This design was run with a modified .lib file in place of the original IHP SG13G2 PDK's. Gate delays, capacitances and power were changed (see the excerpt below), so these are not the results of the original IHP SG13G2. The PDK's .lef, .gds and wire RC files are unchanged.

--- config.mk ---
export PLATFORM = ihp-sg13g2
export DESIGN_NAME = memory_arbiter
export DESIGN_NICKNAME = d
export VERILOG_FILES = /design/src/rtl/memory_arbiter.sv
export SDC_FILE = /design/constraint.sdc
export NUM_CORES = 1
export LEC_CHECK = 0
export ABC_AREA = 0
export BUFFER_PORTS_ARGS = -buffer_cell sg13g2_buf_1
export CAP_MARGIN = 30
export CORE_MARGIN = 17
export CORE_UTILIZATION = 49
export CTS_CLUSTER_DIAMETER = 80
export DETAILED_ROUTE_END_ITERATION = 8
export HOLD_SLACK_MARGIN = 0.05
export LIB_FILES = /design/modified/sg13g2_stdcell_typ_1p20V_25C.lib
export PLACE_DENSITY = 0.91
export SYNTH_ARGS = -nofsm -noshare
export SYNTH_HDL_FRONTEND = slang
export SYNTH_SLANG_ARGS = --single-unit
--- constraint.sdc ---
create_clock -name CLK -period 1.2 [get_ports CLK]
set_input_delay 0.06 -clock CLK [delete_from_list [all_inputs] [get_ports CLK]]
set_output_delay 0.06 -clock CLK [all_outputs]
set_load 0.03 [all_outputs]
--- src/rtl/memory_arbiter.sv ---
// memory_arbiter: serialises instruction reads and data reads/writes onto a
// single RAM port. Data requests win ties, but an instruction that was
// waiting when a data access started is served next so fetch never starves.
//
// Ports:
//   CLK, RST          clock, synchronous active-high reset
//   iREN, iaddr       instruction read request (held until ihit)
//   dREN, dWEN        data read / write request (held until dhit)
//   daddr, dstore     data address and write data
//   ihit, dhit        one-cycle completion pulses (registered)
//   iload, dload      registered read data
//   ramREN, ramWEN    RAM strobes, decoded from state and latched operation
//   ramaddr, ramstore latched RAM address / write data
//   ramload, ramready RAM read data and access-complete handshake
//   err               sticky watchdog flag (ARB_TIMEOUT_EN builds only)
//
// Build option: define ARB_TIMEOUT_EN to add the access watchdog, its
// TIMEOUT parameter (8-bit, default 255) and the err port.
module memory_arbiter (
  input  logic        CLK,
  input  logic        RST,
`ifdef ARB_TIMEOUT_EN
  output logic        err,
`endif
  input  logic        iREN,
  input  logic [31:0] iaddr,
  input  logic        dREN,
  input  logic        dWEN,
  input  logic [31:0] daddr,
  input  logic [31:0] dstore,
  output logic        ihit,
  output logic        dhit,
  output logic [31:0] iload,
  output logic [31:0] dload,
  output logic        ramREN,
  output logic        ramWEN,
  output logic [31:0] ramaddr,
  output logic [31:0] ramstore,
  input  logic [31:0] ramload,
  input  logic        ramready
);

`ifdef ARB_TIMEOUT_EN
  parameter logic [7:0] TIMEOUT = 8'd255;
`endif

  localparam int unsigned AW = 32;
  localparam int unsigned DW = 32;
  localparam int unsigned CW = 8;

  typedef enum logic [1:0] {
    IDLE = 2'd0,
    DACC = 2'd1,
    IACC = 2'd2,
    RESP = 2'd3
  } state_t;

  state_t          state_q;
  state_t          state_d;
  logic            ipend_q;
  logic            we_q;
  logic [AW-1:0]   addr_q;
  logic [DW-1:0]   store_q;

  logic            start_d_c;
  logic            start_i_c;
  logic            in_acc_c;
  logic            done_c;
  logic            timeout_c;

  // Next-state decode and RAM strobes.
  always_comb begin
    state_d   = state_q;
    ramREN    = 1'b0;
    ramWEN    = 1'b0;
    start_d_c = 1'b0;
    start_i_c = 1'b0;
    in_acc_c  = 1'b0;
    done_c    = 1'b0;
    case (state_q)
      IDLE: begin
        // A data request yields only to an instruction it already jumped.
        if ((dREN || dWEN) && !ipend_q) begin
          state_d   = DACC;
          start_d_c = 1'b1;
        end else if (iREN) begin
          state_d   = IACC;
          start_i_c = 1'b1;
        end
      end
      DACC: begin
        in_acc_c = 1'b1;
        ramREN   = ~we_q;
        ramWEN   = we_q;
        if (ramready || timeout_c) begin
          state_d = RESP;
          done_c  = 1'b1;
        end
      end
      IACC: begin
        in_acc_c = 1'b1;
        ramREN   = 1'b1;
        if (ramready || timeout_c) begin
          state_d = RESP;
          done_c  = 1'b1;
        end
      end
      RESP: begin
        state_d = IDLE;
      end
      default: begin
        state_d = IDLE;
      end
    endcase
  end

  // State register.
  always_ff @(posedge CLK) begin
    if (RST) begin
      state_q <= IDLE;
    end else begin
      state_q <= state_d;
    end
  end

  // Request latch: address, store data, operation and the owed-fetch flag.
  always_ff @(posedge CLK) begin
    if (RST) begin
      ipend_q <= 1'b0;
      we_q    <= 1'b0;
      addr_q  <= '0;
      store_q <= '0;
    end else if (start_d_c) begin
      ipend_q <= iREN;
      we_q    <= dWEN;   // read+write together resolves to a write
      addr_q  <= daddr;
      store_q <= dstore;
    end else if (start_i_c) begin
      ipend_q <= 1'b0;
      we_q    <= 1'b0;
      addr_q  <= iaddr;
    end
  end

  assign ramaddr  = addr_q;
  assign ramstore = store_q;

  // Completion pulses and load capture; a timed-out access keeps old data.
  always_ff @(posedge CLK) begin
    if (RST) begin
      ihit  <= 1'b0;
      dhit  <= 1'b0;
      iload <= '0;
      dload <= '0;
    end else begin
      ihit <= done_c && (state_q == IACC);
      dhit <= done_c && (state_q == DACC);
      if ((state_q == IACC) && ramready) begin
        iload <= ramload;
      end
      if ((state_q == DACC) && ramready && !we_q) begin
        dload <= ramload;
      end
    end
  end

`ifdef ARB_TIMEOUT_EN
  logic [CW-1:0] wd_cnt_q;

  assign timeout_c = in_acc_c && !ramready && (wd_cnt_q == TIMEOUT);

  // Watchdog: counts stalled access cycles, forces completion at TIMEOUT.
  always_ff @(posedge CLK) begin
    if (RST) begin
      wd_cnt_q <= '0;
      err      <= 1'b0;
    end else begin
      if (start_d_c || start_i_c) begin
        wd_cnt_q <= '0;
      end else if (in_acc_c && !ramready && !timeout_c) begin
        wd_cnt_q <= wd_cnt_q + CW'(1);
      end
      if (timeout_c) begin
        err <= 1'b1;
      end
    end
  end
`else
  assign timeout_c = 1'b0;
`endif

endmodule

--- ihp-sg13g2_excerpts/config.mk ---
# Some lines of ihp-sg13g2/config.mk
# A value set with ?= is a default, which the design's own settings replace.
export DONT_USE_CELLS += \
sg13g2_lgcp_1 \
sg13g2_sighold \
sg13g2_slgcp_1 \
sg13g2_dfrbp_2
export MIN_ROUTING_LAYER    ?= Metal2
export MAX_ROUTING_LAYER    ?= Metal5
--- ihp-sg13g2_excerpts/tech.lef ---
# Some lines of ihp-sg13g2/lef/sg13g2_tech.lef
LAYER Metal2
  TYPE ROUTING ;
  DIRECTION VERTICAL ;
  PITCH 0.48 ;
  WIDTH 0.20 ;
END Metal2
LAYER Metal3
  TYPE ROUTING ;
  DIRECTION HORIZONTAL ;
  PITCH 0.42 ;
  WIDTH 0.20 ;
END Metal3
LAYER Metal4
  TYPE ROUTING ;
  DIRECTION VERTICAL ;
  PITCH 0.48 ;
  WIDTH 0.20 ;
END Metal4
LAYER Metal5
  TYPE ROUTING ;
  DIRECTION HORIZONTAL ;
  PITCH 0.42 ;
  WIDTH 0.20 ;
END Metal5
# Some lines of ihp-sg13g2/lef/sg13g2_stdcell.lef
SITE CoreSite
  CLASS CORE ;
  SIZE 0.48 BY 3.78 ;
END CoreSite
--- ihp-sg13g2_excerpts/setRC.tcl ---
# Some lines of ihp-sg13g2/setRC.tcl
# kohm/um and pF/um, for estimates until the routed wires are extracted.
set_layer_rc -layer Metal2 -resistance 2.53519E-03 -capacitance 1.69121E-04
set_layer_rc -layer Metal3 -resistance 1.54329E-03 -capacitance 1.82832E-04
set_layer_rc -layer Metal4 -resistance 6.31424E-04 -capacitance 1.66454E-04
set_layer_rc -layer Metal5 -resistance 6.84051E-04 -capacitance 8.57431E-05
set_wire_rc -signal -resistance 2.07259E-03 -capacitance 1.73072E-04
set_wire_rc -clock -resistance 2.48603E-03 -capacitance 1.44812E-04
--- ihp-sg13g2_excerpts/modified/cells.lib ---
/* Modified .lib (not the original IHP SG13G2 values) */
/* An excerpt, not the whole library; the values are the modified ones that the flow read. It holds,
   for a selection of cell families, the type with the most instances after synthesis of run 1. It
   also covers part of the worst setup path after synthesis of run 1. Some of that path's arcs have
   their delay table, with only the index points near the path's slews and loads. Further tables are
   examples, with their first few index points only. Other cells, attributes and tables are omitted.
   */
/* /design/modified/sg13g2_stdcell_typ_1p20V_25C.lib (modified) */
library (sg13g2_stdcell_typ_1p20V_25C) {
  delay_model : table_lookup;
  capacitive_load_unit (1,pf);
  leakage_power_unit : "1pW";
  time_unit : "1ns";
  voltage_unit : "1V";
  nom_voltage : 1.2;
  power_lut_template (POWER_7x7ds1) {
    variable_1 : input_transition_time;
    variable_2 : total_output_net_capacitance;
  }
  lu_table_template (TIMING_DELAY_7x7ds1) {
    variable_1 : input_net_transition;
    variable_2 : total_output_net_capacitance;
  }
  power_lut_template (passive_POWER_7x1ds1) {
    variable_1 : input_transition_time;
  }
  cell (sg13g2_a21oi_1) {
    area : 9.072;
    cell_leakage_power : 74.41;
    pin (Y) {
      direction : "output";
      function : "!((A1*A2)+B1)";
      max_capacitance : 0.3;
      timing () {
        related_pin : "A1";
        timing_sense : negative_unate;
        timing_type : combinational;
        cell_rise (TIMING_DELAY_7x7ds1) {
          index_1 ("0.0186, 0.0966");
          index_2 ("0.001, 0.0234");
          values ( \
            "0.0356518, 0.135814", \
            "0.0552123, 0.160483" \
          );
        }
      }
      internal_power () {
        related_pin : "B1";
        rise_power (POWER_7x7ds1) {
          index_1 ("0.0186, 0.0966, 0.174");
          index_2 ("0.001, 0.0234, 0.039");
          values ( \
            "0.00231502, 0.00277691, 0.0027343", \
            "0.00225366, 0.00252001, 0.00256959", \
            "0.00241263, 0.00244099, 0.00250241" \
          );
        }
      }
    }
    pin (A1) {
      direction : "input";
      capacitance : 0.00286322;
      rise_capacitance : 0.00283662;
      fall_capacitance : 0.00288982;
    }
    pin (A2) {
      direction : "input";
      capacitance : 0.00289702;
      rise_capacitance : 0.00294103;
      fall_capacitance : 0.002853;
    }
    pin (B1) {
      direction : "input";
      capacitance : 0.00273438;
      rise_capacitance : 0.00280136;
      fall_capacitance : 0.0026674;
    }
  }
  cell (sg13g2_and2_1) {
    area : 9.072;
    cell_leakage_power : 100.455;
    pin (X) {
      direction : "output";
      function : "(A*B)";
      max_capacitance : 0.3;
      timing () {
        related_pin : "A";
        timing_sense : positive_unate;
        timing_type : combinational;
        cell_rise (TIMING_DELAY_7x7ds1) {
          index_1 ("0.0186, 0.0966, 0.174");
          index_2 ("0.001, 0.0234");
          values ( \
            "0.0590048, 0.120223", \
            "0.0876536, 0.149738", \
            "0.106454, 0.169274" \
          );
        }
      }
    }
    pin (A) {
      direction : "input";
      capacitance : 0.00203405;
      rise_capacitance : 0.0020355;
      fall_capacitance : 0.00203259;
    }
    pin (B) {
      direction : "input";
      capacitance : 0.0020289;
      rise_capacitance : 0.0020716;
      fall_capacitance : 0.00198619;
    }
  }
  cell (sg13g2_buf_2) {
    area : 9.072;
    cell_leakage_power : 139.79;
    pin (X) {
      direction : "output";
      function : "A";
      max_capacitance : 0.6;
    }
    pin (A) {
      direction : "input";
      capacitance : 0.00217399;
      rise_capacitance : 0.00221029;
      fall_capacitance : 0.00213768;
    }
  }
  cell (sg13g2_buf_4) {
    area : 14.5152;
    pin (X) {
      direction : "output";
      function : "A";
      max_capacitance : 1.2;
      timing () {
        related_pin : "A";
        timing_sense : positive_unate;
        timing_type : combinational;
        cell_fall (TIMING_DELAY_7x7ds1) {
          index_1 ("0.0186, 0.0966");
          index_2 ("0.001, 0.0936, 0.156");
          values ( \
            "0.0568246, 0.115248, 0.147474", \
            "0.090859, 0.1502, 0.182569" \
          );
        }
      }
    }
    pin (A) {
      direction : "input";
      capacitance : 0.00307278;
      rise_capacitance : 0.00320314;
      fall_capacitance : 0.00294244;
    }
  }
  cell (sg13g2_dfrbpq_1) {
    area : 48.9888;
    cell_leakage_power : 316.52;
    pin (Q) {
      direction : "output";
      function : "IQ";
      max_capacitance : 0.3;
      timing () {
        related_pin : "CLK";
        timing_sense : non_unate;
        timing_type : rising_edge;
        cell_fall (TIMING_DELAY_7x7ds1) {
          index_1 ("0.0186, 0.0966");
          index_2 ("0.001, 0.0234");
          values ( \
            "0.183599, 0.24885", \
            "0.228354, 0.293755" \
          );
        }
      }
    }
    pin (CLK) {
      direction : "input";
      capacitance : 0.00299125;
      rise_capacitance : 0.0032069;
      fall_capacitance : 0.00273967;
      internal_power () {
        rise_power (passive_POWER_7x1ds1) {
          index_1 ("0.0186, 0.0966");
          values ( \
            "0.0177853, 0.0171634" \
          );
        }
      }
    }
    pin (D) {
      direction : "input";
      capacitance : 0.00153319;
      rise_capacitance : 0.00152229;
      fall_capacitance : 0.0015441;
    }
    pin (RESET_B) {
      direction : "input";
      capacitance : 0.00549359;
      rise_capacitance : 0.00550432;
      fall_capacitance : 0.00548465;
    }
    ff (IQ,IQN) {
      clear : "RESET_B'";
      clocked_on : "CLK";
      next_state : "D";
    }
  }
  cell (sg13g2_inv_1) {
    area : 5.4432;
    cell_leakage_power : 41.5821;
    pin (Y) {
      direction : "output";
      function : "!(A)";
      max_capacitance : 0.3;
      timing () {
        related_pin : "A";
        timing_sense : negative_unate;
        timing_type : combinational;
        cell_rise (TIMING_DELAY_7x7ds1) {
          index_1 ("0.0186, 0.0966");
          index_2 ("0.001, 0.0234");
          values ( \
            "0.0125445, 0.0517871", \
            "0.0242984, 0.0777012" \
          );
        }
      }
    }
    pin (A) {
      direction : "input";
      capacitance : 0.00324022;
      rise_capacitance : 0.0032987;
      fall_capacitance : 0.00318175;
    }
  }
  cell (sg13g2_nand2_1) {
    area : 7.2576;
    cell_leakage_power : 65.8089;
    pin (Y) {
      direction : "output";
      function : "!(A*B)";
      max_capacitance : 0.3;
      timing () {
        related_pin : "B";
        timing_sense : negative_unate;
        timing_type : combinational;
        cell_fall (TIMING_DELAY_7x7ds1) {
          index_1 ("0.0186, 0.0966");
          index_2 ("0.001, 0.0234");
          values ( \
            "0.0287499, 0.105104", \
            "0.0489494, 0.135349" \
          );
        }
      }
      internal_power () {
        related_pin : "B";
        rise_power (POWER_7x7ds1) {
          index_1 ("0.0186, 0.0966");
          index_2 ("0.001, 0.0234, 0.039");
          values ( \
            "0.00262787, 0.00282663, 0.00279338", \
            "0.00242235, 0.00264324, 0.00265024" \
          );
        }
      }
    }
    pin (A) {
      direction : "input";
      capacitance : 0.00337654;
      rise_capacitance : 0.00342534;
      fall_capacitance : 0.00332774;
    }
    pin (B) {
      direction : "input";
      capacitance : 0.0034844;
      rise_capacitance : 0.00362236;
      fall_capacitance : 0.00334643;
    }
  }
  cell (sg13g2_nor2_1) {
    area : 7.2576;
    cell_leakage_power : 93.7036;
    pin (Y) {
      direction : "output";
      function : "!(A+B)";
      max_capacitance : 0.3;
    }
    pin (A) {
      direction : "input";
      capacitance : 0.00285824;
      rise_capacitance : 0.00283145;
      fall_capacitance : 0.00288503;
    }
    pin (B) {
      direction : "input";
      capacitance : 0.00274392;
      rise_capacitance : 0.0028132;
      fall_capacitance : 0.00267462;
    }
  }
  cell (sg13g2_nor3_2) {
    area : 16.3296;
    pin (Y) {
      direction : "output";
      function : "!(A+B+C)";
      max_capacitance : 0.6;
      timing () {
        related_pin : "B";
        timing_sense : negative_unate;
        timing_type : combinational;
        cell_rise (TIMING_DELAY_7x7ds1) {
          index_1 ("0.0186, 0.0966");
          index_2 ("0.001, 0.0468");
          values ( \
            "0.0672854, 0.280171", \
            "0.0928133, 0.310428" \
          );
        }
      }
    }
    pin (A) {
      direction : "input";
      capacitance : 0.00541411;
      rise_capacitance : 0.00535228;
      fall_capacitance : 0.00547594;
    }
    pin (B) {
      direction : "input";
      capacitance : 0.00540669;
      rise_capacitance : 0.00540514;
      fall_capacitance : 0.00540823;
    }
    pin (C) {
      direction : "input";
      capacitance : 0.00523754;
      rise_capacitance : 0.00539856;
      fall_capacitance : 0.00507651;
    }
  }
  cell (sg13g2_o21ai_1) {
    area : 9.072;
    cell_leakage_power : 149.435;
    pin (Y) {
      direction : "output";
      function : "!((A1+A2)*B1)";
      max_capacitance : 0.3;
      timing () {
        related_pin : "A1";
        timing_sense : negative_unate;
        timing_type : combinational;
        cell_rise (TIMING_DELAY_7x7ds1) {
          index_1 ("0.0186, 0.0966, 0.174");
          index_2 ("0.001, 0.0234");
          values ( \
            "0.0554784, 0.18561", \
            "0.0791391, 0.212507", \
            "0.0945237, 0.235525" \
          );
        }
      }
    }
    pin (A1) {
      direction : "input";
      capacitance : 0.00273096;
      rise_capacitance : 0.00280599;
      fall_capacitance : 0.00265593;
    }
    pin (A2) {
      direction : "input";
      capacitance : 0.00270589;
      rise_capacitance : 0.00285731;
      fall_capacitance : 0.00255446;
    }
    pin (B1) {
      direction : "input";
      capacitance : 0.0025998;
      rise_capacitance : 0.00267269;
      fall_capacitance : 0.00252691;
    }
  }
  cell (sg13g2_or2_1) {
    area : 9.072;
    cell_leakage_power : 97.6607;
    pin (X) {
      direction : "output";
      function : "(A+B)";
      max_capacitance : 0.3;
      timing () {
        related_pin : "A";
        timing_sense : positive_unate;
        timing_type : combinational;
        cell_rise (TIMING_DELAY_7x7ds1) {
          index_1 ("0.0186, 0.0966");
          index_2 ("0.001, 0.0234, 0.039");
          values ( \
            "0.0428387, 0.0929792, 0.125988", \
            "0.0710831, 0.121621, 0.154671" \
          );
        }
      }
    }
    pin (A) {
      direction : "input";
      capacitance : 0.00249344;
      rise_capacitance : 0.00248389;
      fall_capacitance : 0.00250297;
    }
    pin (B) {
      direction : "input";
      capacitance : 0.00232009;
      rise_capacitance : 0.00237245;
      fall_capacitance : 0.00226772;
    }
  }
  cell (sg13g2_tiehi) {
    area : 7.2576;
    cell_leakage_power : 41.2269;
    pin (L_HI) {
      direction : "output";
      function : "1";
    }
  }
}
# results with the modified .lib
# The excerpt's cells in the synthesized netlist of run 1
[synth_cells_by_type]
columns = ["lib_cell", "n", "total_area_um2"]
rows = [
  ["nand2_1", 226, 1640.2],
  ["a21oi_1", 161, 1460.6],
  ["dfrbpq_1", 134, 6564.5],
  ["o21ai_1", 34, 308.4],
  ["buf_2", 26, 235.9],
  ["nor2_1", 7, 50.8],
  ["nor3_2", 2, 32.7],
  ["and2_1", 2, 18.1],
  ["inv_1", 2, 10.9],
  ["buf_4", 1, 14.5],
  ["or2_1", 1, 9.1],
  ["tiehi", 1, 7.3],
  ["other types (10)", 40, 410.0],
  ["all cells", 637, 10763.0],
]

# Slew, load and delay along the worst setup path after synthesis of run 1
# No wires, ideal clock.
[synth_launch]
path_type = "reg2reg"
launch_clk_at_ns = 0.0000
[synth_path_arcs]
columns = ["lib_cell", "pins", "edge_in_out", "input_transition_ns", "load_pF", "arc_delay_ns", "out_arrival_ns"]
rows = [
  ["dfrbpq_1", "CLK to Q", "rise to fall", 0.0000, 0.0029, 0.1786, 0.1786],
  ["buf_4", "A to X", "fall to fall", 0.0239, 0.0198, 0.0710, 0.2496],
  ["nor3_2", "B to Y", "fall to rise", 0.0275, 0.0135, 0.1284, 0.3780],
  ["nor2b_2", "B_N to Y", "rise to rise", 0.1264, 0.0116, 0.1642, 0.5422],
  ["buf_8", "A to X", "rise to rise", 0.0705, 0.0459, 0.0899, 0.6321],
  ["buf_8", "A to X", "rise to rise", 0.0347, 0.0362, 0.0705, 0.7026],
  ["nand2_1", "B to Y", "rise to fall", 0.0292, 0.0029, 0.0380, 0.7407],
  ["a21oi_1", "A1 to Y", "fall to rise", 0.0245, 0.0015, 0.0395, 0.7801],
]
[synth_capture]
t_arrival_ns = 0.7801
required_time_ns = 1.0551
setup_slack_ns = 0.2750

# results with the modified .lib
==> results of run 1 <==
-- per-stage QoR --
stage / util / instance area [sq um] / worst slack [ns]
after floorplan: - / 11730 / 0.2750
after global placement: 0.6470 / 13740 / 0.1257
after detailed placement: 0.6470 / 13740 / 0.06352
after CTS: 0.8242 / 17500 / 0.04019
after global routing: 0.8289 / 17600 / -0.005454
final: 0.8289 / 17600 / 0.07343
-- worst min-delay path by stage --
stage                          start            to  slack [ns]  cells after the start
after detailed placement    iaddr[1]    ramaddr[1]        0.21                      3
final                     dstore[14]  ramstore[14]        0.25                      4
after global routing      dstore[14]  ramstore[14]        0.23                      4
after global placement      iaddr[1]    ramaddr[1]        0.21                      3
after floorplan             iaddr[3]    ramaddr[3]        0.15                      2
after CTS                   iaddr[1]    ramaddr[1]        0.22                      4
-- where the power goes --
| group | switching, mW | internal (mW) |
|---|---|---|
| Combinational | 1.61 | 0.937 |
| Clock | 1.66 | 4.40 |
| Sequential | 0.197 | 10.8 |
-- what timing repair did --
| item | CTS | global route |
|---|---|---|
| setup buffers | 0 | 9 |
| gates resized for setup | 0 | 14 |
| hold buffers | 133 | 0 |
| hold endpoints to repair | 132 | 0 |
| setup endpoints to repair | 0 | 64 |
-- sequential cells by signal, summed over array words and instances (netlist names) --
| register | cells |
|---|---|
| ramstore | 32 |
| we_q | 1 |
| ihit | 1 |
| dload | 32 |
| iload | 32 |
| ramaddr | 32 |
| dhit | 1 |
| ipend_q | 1 |
| state_q | 2 |
-- cell families (layout without fill, tap and decap cells) --
group,after synthesis,after routing,synth area share
buffers and inverters,56,547,0.05007
and+or+nand+nor,250,250,0.1740
AOI/OAI and AO/OA,196,196,0.1654
other,1,134,0.0006743
DFF,134,134,0.6099
-- per-layer routing --
metal | global-route usage | vias to the layer above | share of wire
Metal1 | - | 3341 | -
Metal4 | 0.03867 | 20 | 0.13
Metal3 | 0.1982 | 646 | 0.37
Metal5 | 0 | - | 0.0016
Metal2 | 0.4312 | 3471 | 0.50
-- area by class of cell --
type | instances | area, sq um
fillers | 713 | 3632
flip-flops and latches | 134 | 6565
clock buffers | 55 | 1591
inverters | 2 | 10.89
tie cells | 134 | 972.5
repair buffers | 490 | 4810
multi-input cells | 446 | 3654
-- critical path: stages, from the launching register on --
cell and delay, ns:
dfrbpq_1 0.26, nor3_2 0.16, nor2b_2 0.15, buf_2 0.09
buf_1 0.16, a21oi_1 0.05, a21oi_1 0.09
-- synth_stat cells (all sizes together) --
master	number	area share
nand3	1	0.00084
tiehi	1	0.00067
a22oi	1	0.0010
nor3	5	0.0056
dfrbpq	134	0.61
inv	2	0.0010
nand2	226	0.15
nand3b	2	0.0024
or2	1	0.00084
o21ai	34	0.029
nor2b	2	0.0020
nor2	8	0.0057
and2	2	0.0017
buf	54	0.049
nand2b	3	0.0025
a21oi	161	0.14
==> flow_summary.json, run 1 <==
{
  "finalSetupTns_ns": 0,
  "place_congestion": 0.6210,
  "crit_start": "state_q[1]",
  "syn-mean-instance-area_sq_um": 16.90,
  "dr_wl_metal3_um": 14520,
  "ys_ff_latch": 134,
  "io_pins": 266,
  "finalCritPeriodShare": 0.9388,
  "ant_nets": 0,
  "hpwl_um": 22860,
  "synthToLayoutAreaGrowth_pct": 63.55,
  "vias_per_cell": 5.930,
  "failed_checks": "fanout limit",
  "status": "finished with violations",
  "root_buffer": "buf_8",
  "slew_headroom": 0.9227,
  "numCtsBuffers": 49,
  "drv_slew": 0,
  "grt.total_usage": 0.1589,
  "drtIter0Drc": 794,
  "hold_ws_ns": 0.2459,
  "design.core.area_sq_um": 21240,
  "r2r_setup_slack_ns": 0.07,
  "cts_max_level": 5,
  "netlist_instances": 637,
  "grt_pass1_wl_um": 58020,
  "end_kind": "register",
  "n_tap_cell": 0,
  "grt_antenna_before_repair": 0,
  "route.metal4.wl_um": 5167,
  "drive_gt1_frac": 0.06582,
  "overflow": 0,
  "fin_nets": 1391,
  "clock-sinks": 134,
  "ys_warn_count": 1,
  "power_leakage_nw": 285.5,
  "rows": 38,
  "clock_skew_ns": 0.005984,
  "power_density_nw_per_um2": 1114,
  "worstPathRequired_ns": 1.35,
  "ys_types": 22,
  "reg2regPathDepth": 6,
  "cts_buffer_depth": 3,
  "n_antenna_cell": 0,
  "hold_path.class": "input pin to register",
  "path_clk_slew_ns": 0.03,
  "wl_um": 39570,
  "drc": 0,
  "min_period_ns": 1.127,
  "clkLatencyLatePin_ns": 0.31,
  "finalSetupViolCount": 0,
  "r2r_end": "ramaddr[24]",
  "fmax_mhz": 887.6,
  "drv_fanout": 1,
  "die_w_um": 182.2,
  "cp-start-kind": "register",
  "port_buffers": 265,
  "hold_viol_final": 0,
  "cap_violations": 0,
  "max-vdd-ir-drop_v": 0.03225,
  "firstDrtPassIters": 5,
  "syn_area_sq_um": 10760,
  "p_total_mw": 19.60,
  "yosysSeqAreaShare": 0.6099,
  "arrival_ns": 1.27,
  "crit_end": "ramaddr[24]",
  "final_common_cell": "buf_1",
  "final_cell_mix": "buf_1, nand2_1, a21oi_1, dfrbpq_1, tiehi",
  "die_h_um": 182.2,
  "grt_max_degree": 17,
  "wl_metal2_um": 19820,
  "r2r-start": "state_q[1]",
  "grt_pass1_vias": 7135,
  "wl_per_cell_um": 31.38,
  "vias": 7478,
  "layout.cells.non_filler": 1261,
  "tritoncts": "done",
  "worst_slew_pin_slew_ns": 0.1938,
  "crit_fanout": 7,
  "initial_core_util": 0.5068,
  "die-area_sq_um": 33200,
  "dp.cells": 1064,
  "worstSetupPathType": "register to register"
}
Power figures use the tool's default switching activity.
==> inputs of run 2 (changes only) <==
--- a/config.mk
+++ b/config.mk
@@ -6,7 +6,7 @@
 export NUM_CORES = 1
 export LEC_CHECK = 0
 export ABC_AREA = 0
-export BUFFER_PORTS_ARGS = -buffer_cell sg13g2_buf_1
+export BUFFER_PORTS_ARGS = -buffer_cell sg13g2_buf_2
 export CAP_MARGIN = 30
 export CORE_MARGIN = 17
 export CORE_UTILIZATION = 49
# results with the modified .lib
==> run 2 against run 1 <==
Critical path type unchanged. Via count is 1.2% higher. The flow still finishes with violations (fanout limit). Largest cell class unchanged. Core utilization is 2.1 points higher. Critical path depth is 1 lower. Total power is 1.3% higher. Final cell count is 0.40% lower. Clock power is 0.8% higher. Sequential cell count stayed put. Sequential power hardly changed. Largest power group unchanged. Final area is 2.5% higher. Register-to-register slack worse by 0.05 ns. Hold slack worse by 0.0014 ns. Critical endpoint is now dload[14].
==> flow_summary.json, run 2 (synthesized netlist as in run 1, its figures left out) <==
{
  "status": "finished with violations",
  "failed_checks": "fanout limit",
  "path_buf_inv": 1,
  "overflow": 0,
  "arrival_ns": 1.32,
  "min-delay-start": "iaddr[28]",
  "synthToLayoutAreaGrowth_pct": 67.67,
  "firstDrtPassIters": 5,
  "grt_max_degree": 17,
  "wl_um": 41400,
  "finalCritPeriodShare": 0.9798,
  "cts_max_level": 5,
  "vias_per_cell": 6.023,
  "clock-sinks": 134,
  "layout.cells.non_filler": 1256,
  "wl_per_cell_um": 32.96,
  "final_common_cell": "buf_2",
  "power_leakage_nw": 284.6,
  "clock_skew_ns": 0.01732,
  "drc": 0,
  "slew_headroom": 0.8866,
  "dp.cells": 1064,
  "grt_pass1_wl_um": 59360,
  "end_kind": "register",
  "initial_core_util": 0.5068,
  "fin_util": 0.8498,
  "crit_fanout": 7,
  "min_period_ns": 1.176,
  "drtIter0Drc": 782,
  "worst_slew_pin_slew_ns": 0.2843,
  "die-area_sq_um": 33200,
  "cp_top_family": "simple AND/OR/NAND/NOR gates",
  "tritoncts": "done",
  "fmax_mhz": 850.5,
  "crit_chain": "nor2b_1, nand3b_1, buf_2, nand2_1, a21oi_1",
  "ant_nets": 0,
  "max-vdd-ir-drop_v": 0.01793,
  "n_tap_cell": 0,
  "slowest_stage": "dfrbpq_1",
  "final_cell_mix": "buf_2, nand2_1, a21oi_1, dfrbpq_1, tiehi",
  "root_buffer": "buf_8",
  "hold_viol_final": 0,
  "rows": 38,
  "cts_buffer_depth": 3,
  "fin_nets": 1386,
  "die_w_um": 182.2,
  "n_antenna_cell": 0,
  "worstPathRequired_ns": 1.35,
  "path_clk_slew_ns": 0.03,
  "cp-start-kind": "register",
  "worstSetupPathType": "register to register",
  "place_congestion": 0.6180,
  "hpwl_um": 22520,
  "design.core.area_sq_um": 21240,
  "finalSetupViolCount": 0,
  "hold_path.class": "input pin to register",
  "critical_path.max_stage_delay_ns": 0.28,
  "power_density_nw_per_um2": 1101,
  "drive_gt1_frac": 0.2755,
  "clkLatencyLatePin_ns": 0.31,
  "numCtsBuffers": 49,
  "grt_pass1_vias": 7154,
  "die_h_um": 182.2,
  "grt.total_usage": 0.1637,
  "drv_fanout": 1,
  "io_pins": 266,
  "grt_antenna_before_repair": 0,
  "cap_violations": 0,
  "drv_slew": 0,
  "crit_start": "state_q[0]",
  "vias": 7565,
  "r2r-start": "state_q[0]",
  "port_buffers": 265
}
[run 2: changes by cell type in the layout (fill, tap and decap cells not counted)]
| cell | delta |
|---|---|
| buf_2 | +262 |
| nor2_1 | -1 |
| nor2_2 | +1 |
| buf_1 | -267 |
[run 2: tightest hold or removal path: cells and delay by family]
kind / cells / cell delay, ns
buffers and inverters: 2 / 0.39
AND/OR/NAND/NOR: 1 / 0.02
AO/OA/AOI/OAI: 1 / 0.04
[run 2: through the flow]
step                      hold slack (ns)  power [mW]  setup slack (ns)  instance area (sq um)  setup TNS [ns]
after global placement             0.2106       13.17            0.1109                  14220               0
after detailed placement           0.2137       13.23           0.07842                  14220               0
final                              0.2444       19.87           0.02428                  18050               0
after global routing               0.2096       20.27          -0.02078                  18050        -0.05413
after CTS                          0.2337       19.46           0.04921                  17980               0
after floorplan                    0.1514       12.42            0.2750                  11730               0
[run 2: timing repair]
item                                    CTS  global route
setup buffers                             0             4
resized for setup                         0            13
hold buffers                            133             0
endpoints found under the setup margin    0            50
hold endpoints to repair                132             0
[run 2: final cells by class]
class,count,area (sq um)
flip-flops and latches,134,6565
multi-input cells,446,3658
fillers,657,3190
clock buffers,55,1591
tie cells,134,972.5
inverters,2,10.89
repair buffers,485,5249
[run 2: path summary, 6_finish.rpt]
path / to / slack, ns / cells after the start
max: dload[14] / 0.02 / 5
min: ramaddr[28] / 0.24 / 4
max reg2reg: dload[14] / 0.02 / 5
min reg2reg: ramstore[22] / 0.31 / 2
[run 2: metal layers]
metal	GRT usage	part of all wire	routed length [um]
Metal2	0.4530	0.51	20970
Metal3	0.2032	0.36	14930
Metal4	0.03247	0.13	5329
Metal5	0	0.0041	169
[run 2: power breakdown]
group          switching, mW  internal [mW]  total, mW
Combinational           1.66           1.09       2.76
Sequential             0.198           10.8       11.0
Clock                   1.71           4.41       6.11
Total                   3.57           16.3       19.9
==> inputs of run 3 (changes only) <==
--- a/config.mk
+++ b/config.mk
@@ -9,12 +9,13 @@
 export BUFFER_PORTS_ARGS = -buffer_cell sg13g2_buf_2
 export CAP_MARGIN = 30
 export CORE_MARGIN = 17
-export CORE_UTILIZATION = 49
+export CORE_UTILIZATION = 50
+export CTS_BUF_LIST = sg13g2_buf_2 sg13g2_buf_4 sg13g2_buf_8
 export CTS_CLUSTER_DIAMETER = 80
 export DETAILED_ROUTE_END_ITERATION = 8
 export HOLD_SLACK_MARGIN = 0.05
 export LIB_FILES = /design/modified/sg13g2_stdcell_typ_1p20V_25C.lib
-export PLACE_DENSITY = 0.91
+export PLACE_DENSITY = 0.93
 export SYNTH_ARGS = -nofsm -noshare
 export SYNTH_HDL_FRONTEND = slang
 export SYNTH_SLANG_ARGS = --single-unit
# results with the modified .lib
==> run 3 against run 2 <==
The run still ends with fanout limit unresolved. Total power shrank 5.9%. Clock skew shrank 0.0096 ns. Global-route usage shrank 0.075 points. Critical path depth grew 2. Worst setup slack gained 0.010 ns. Hold slack lost 0.17 ns. Critical path type unchanged.
==> flow_summary.json, run 3 (synthesized netlist as in run 1, its figures left out) <==
{
  "top_layer_used": "Metal5",
  "hold_ws_ns": 0.07544,
  "rows": 38,
  "die_h_um": 180.7,
  "final_cell_mix": "buf_2, nand2_1, a21oi_1, dfrbpq_1, tiehi",
  "fin_util": 0.8456,
  "hold_viol_final": 0,
  "slew_headroom": 0.9284,
  "n_antenna_cell": 0,
  "hpwl_um": 22370,
  "fin_ws_ns": 0.03427,
  "worst_slew_pin_slew_ns": 0.1796,
  "max-vdd-ir-drop_v": 0.02845,
  "finalCritPeriodShare": 0.9714,
  "die_w_um": 180.7,
  "final_common_cell": "buf_2",
  "layout.cells.non_filler": 1270,
  "numCtsBuffers": 49,
  "wl_metal2_um": 19620,
  "drc": 0,
  "power_density_nw_per_um2": 1051,
  "dp.cells": 1068,
  "hold_path.class": "input pin to register",
  "drive_gt1_frac": 0.2748,
  "wl_per_cell_um": 32.00,
  "design.core.area_sq_um": 21030,
  "grt_pass1_wl_um": 58540,
  "fill_cells": 656,
  "io_pins": 266,
  "firstDrtPassIters": 4,
  "drtIter0Drc": 863,
  "die-area_sq_um": 32660,
  "min_period_ns": 1.166,
  "place_congestion": 0.6162,
  "drv_slew": 0,
  "grt.total_usage": 0.1629,
  "ant_nets": 0,
  "initial_core_util": 0.5118,
  "vias_per_cell": 5.991,
  "end_kind": "register",
  "wl_um": 40640,
  "vias": 7609,
  "failed_checks": "fanout limit",
  "fin_nets": 1400,
  "crit_fanout": 6,
  "root_buffer": "buf_8",
  "worstSetupPathType": "register to register",
  "clock-sinks": 134,
  "rsz0062_at_grt": "yes",
  "clock_skew_ns": 0.007728,
  "synthToLayoutAreaGrowth_pct": 65.21,
  "tritoncts": "done",
  "overflow": 0,
  "path_clk_slew_ns": 0.02,
  "n_tap_cell": 0,
  "cp-start-kind": "register",
  "drv_fanout": 1,
  "status": "finished with violations",
  "fmax_mhz": 857.8,
  "finalSetupViolCount": 0,
  "port_buffers": 265,
  "pre_cts_ws_ns": 0.07928,
  "cap_violations": 0,
  "worstPathRequired_ns": 1.30,
  "grt_max_degree": 17,
  "grt_antenna_before_repair": 0,
  "cts_buffer_depth": 3,
  "power_leakage_nw": 279.9,
  "arrival_ns": 1.27,
  "dr_wl_metal3_um": 14890,
  "route.metal4.wl_um": 6045,
  "finalSetupTns_ns": 0,
  "clkLatencyLatePin_ns": 0.25,
  "grt_pass1_vias": 7260,
  "cts_max_level": 5
}
run 3: path summary, 6_finish.rpt:
path           startpoint      endpoint  slack, ns  cells after the start
max            state_q[0]   ramaddr[31]       0.03                      7
max reg2reg    state_q[0]   ramaddr[31]       0.03                      7
min reg2reg  ramstore[30]  ramstore[30]       0.31                      2
min                   RST   ramaddr[29]       0.08                      4
run 3: critical path, cell delays in order (launching register included):
cell and delay [ns]:
dfrbpq_1 0.26, nor3_2 0.11, buf_1 0.11, nand2b_1 0.07, buf_1 0.15, buf_1 0.14
o21ai_1 0.12, a21oi_1 0.06
run 3: repair_timing:
action,CTS,global route
hold buffers,131,0
setup buffers,0,16
endpoints found under the setup margin,0,55
endpoints found under the hold margin,132,0
resized for setup,0,11
run 3: layer usage:
metal | track usage | vias up
Metal5 | 0 | -
Metal4 | 0.05019 | 14
Metal3 | 0.2061 | 658
Metal2 | 0.4300 | 3586
Metal1 | - | 3351
run 3: area by class of cell:
type / count / area, sq um / area share
multi-input combinational: 446 / 3658 / 0.2057
clock buffer: 55 / 1243 / 0.06990
tie: 134 / 972.5 / 0.05469
sequential: 134 / 6565 / 0.3692
timing repair buffer: 499 / 5333 / 0.2999
inverter: 2 / 10.89 / 0.0006122
run 3: stage by stage:
stage	power, mW	area [sq um]
floorplan	12.42	11730
global placement	13.19	14260
detailed placement	13.25	14260
CTS	18.31	17640
global route	19.09	17780
finish	18.69	17780
run 3: power by group:
| group | switching [mW] | internal (mW) |
|---|---|---|
| sequential | 0.205 | 10.8 |
| clock | 1.51 | 3.39 |
| combinational | 1.68 | 1.11 |
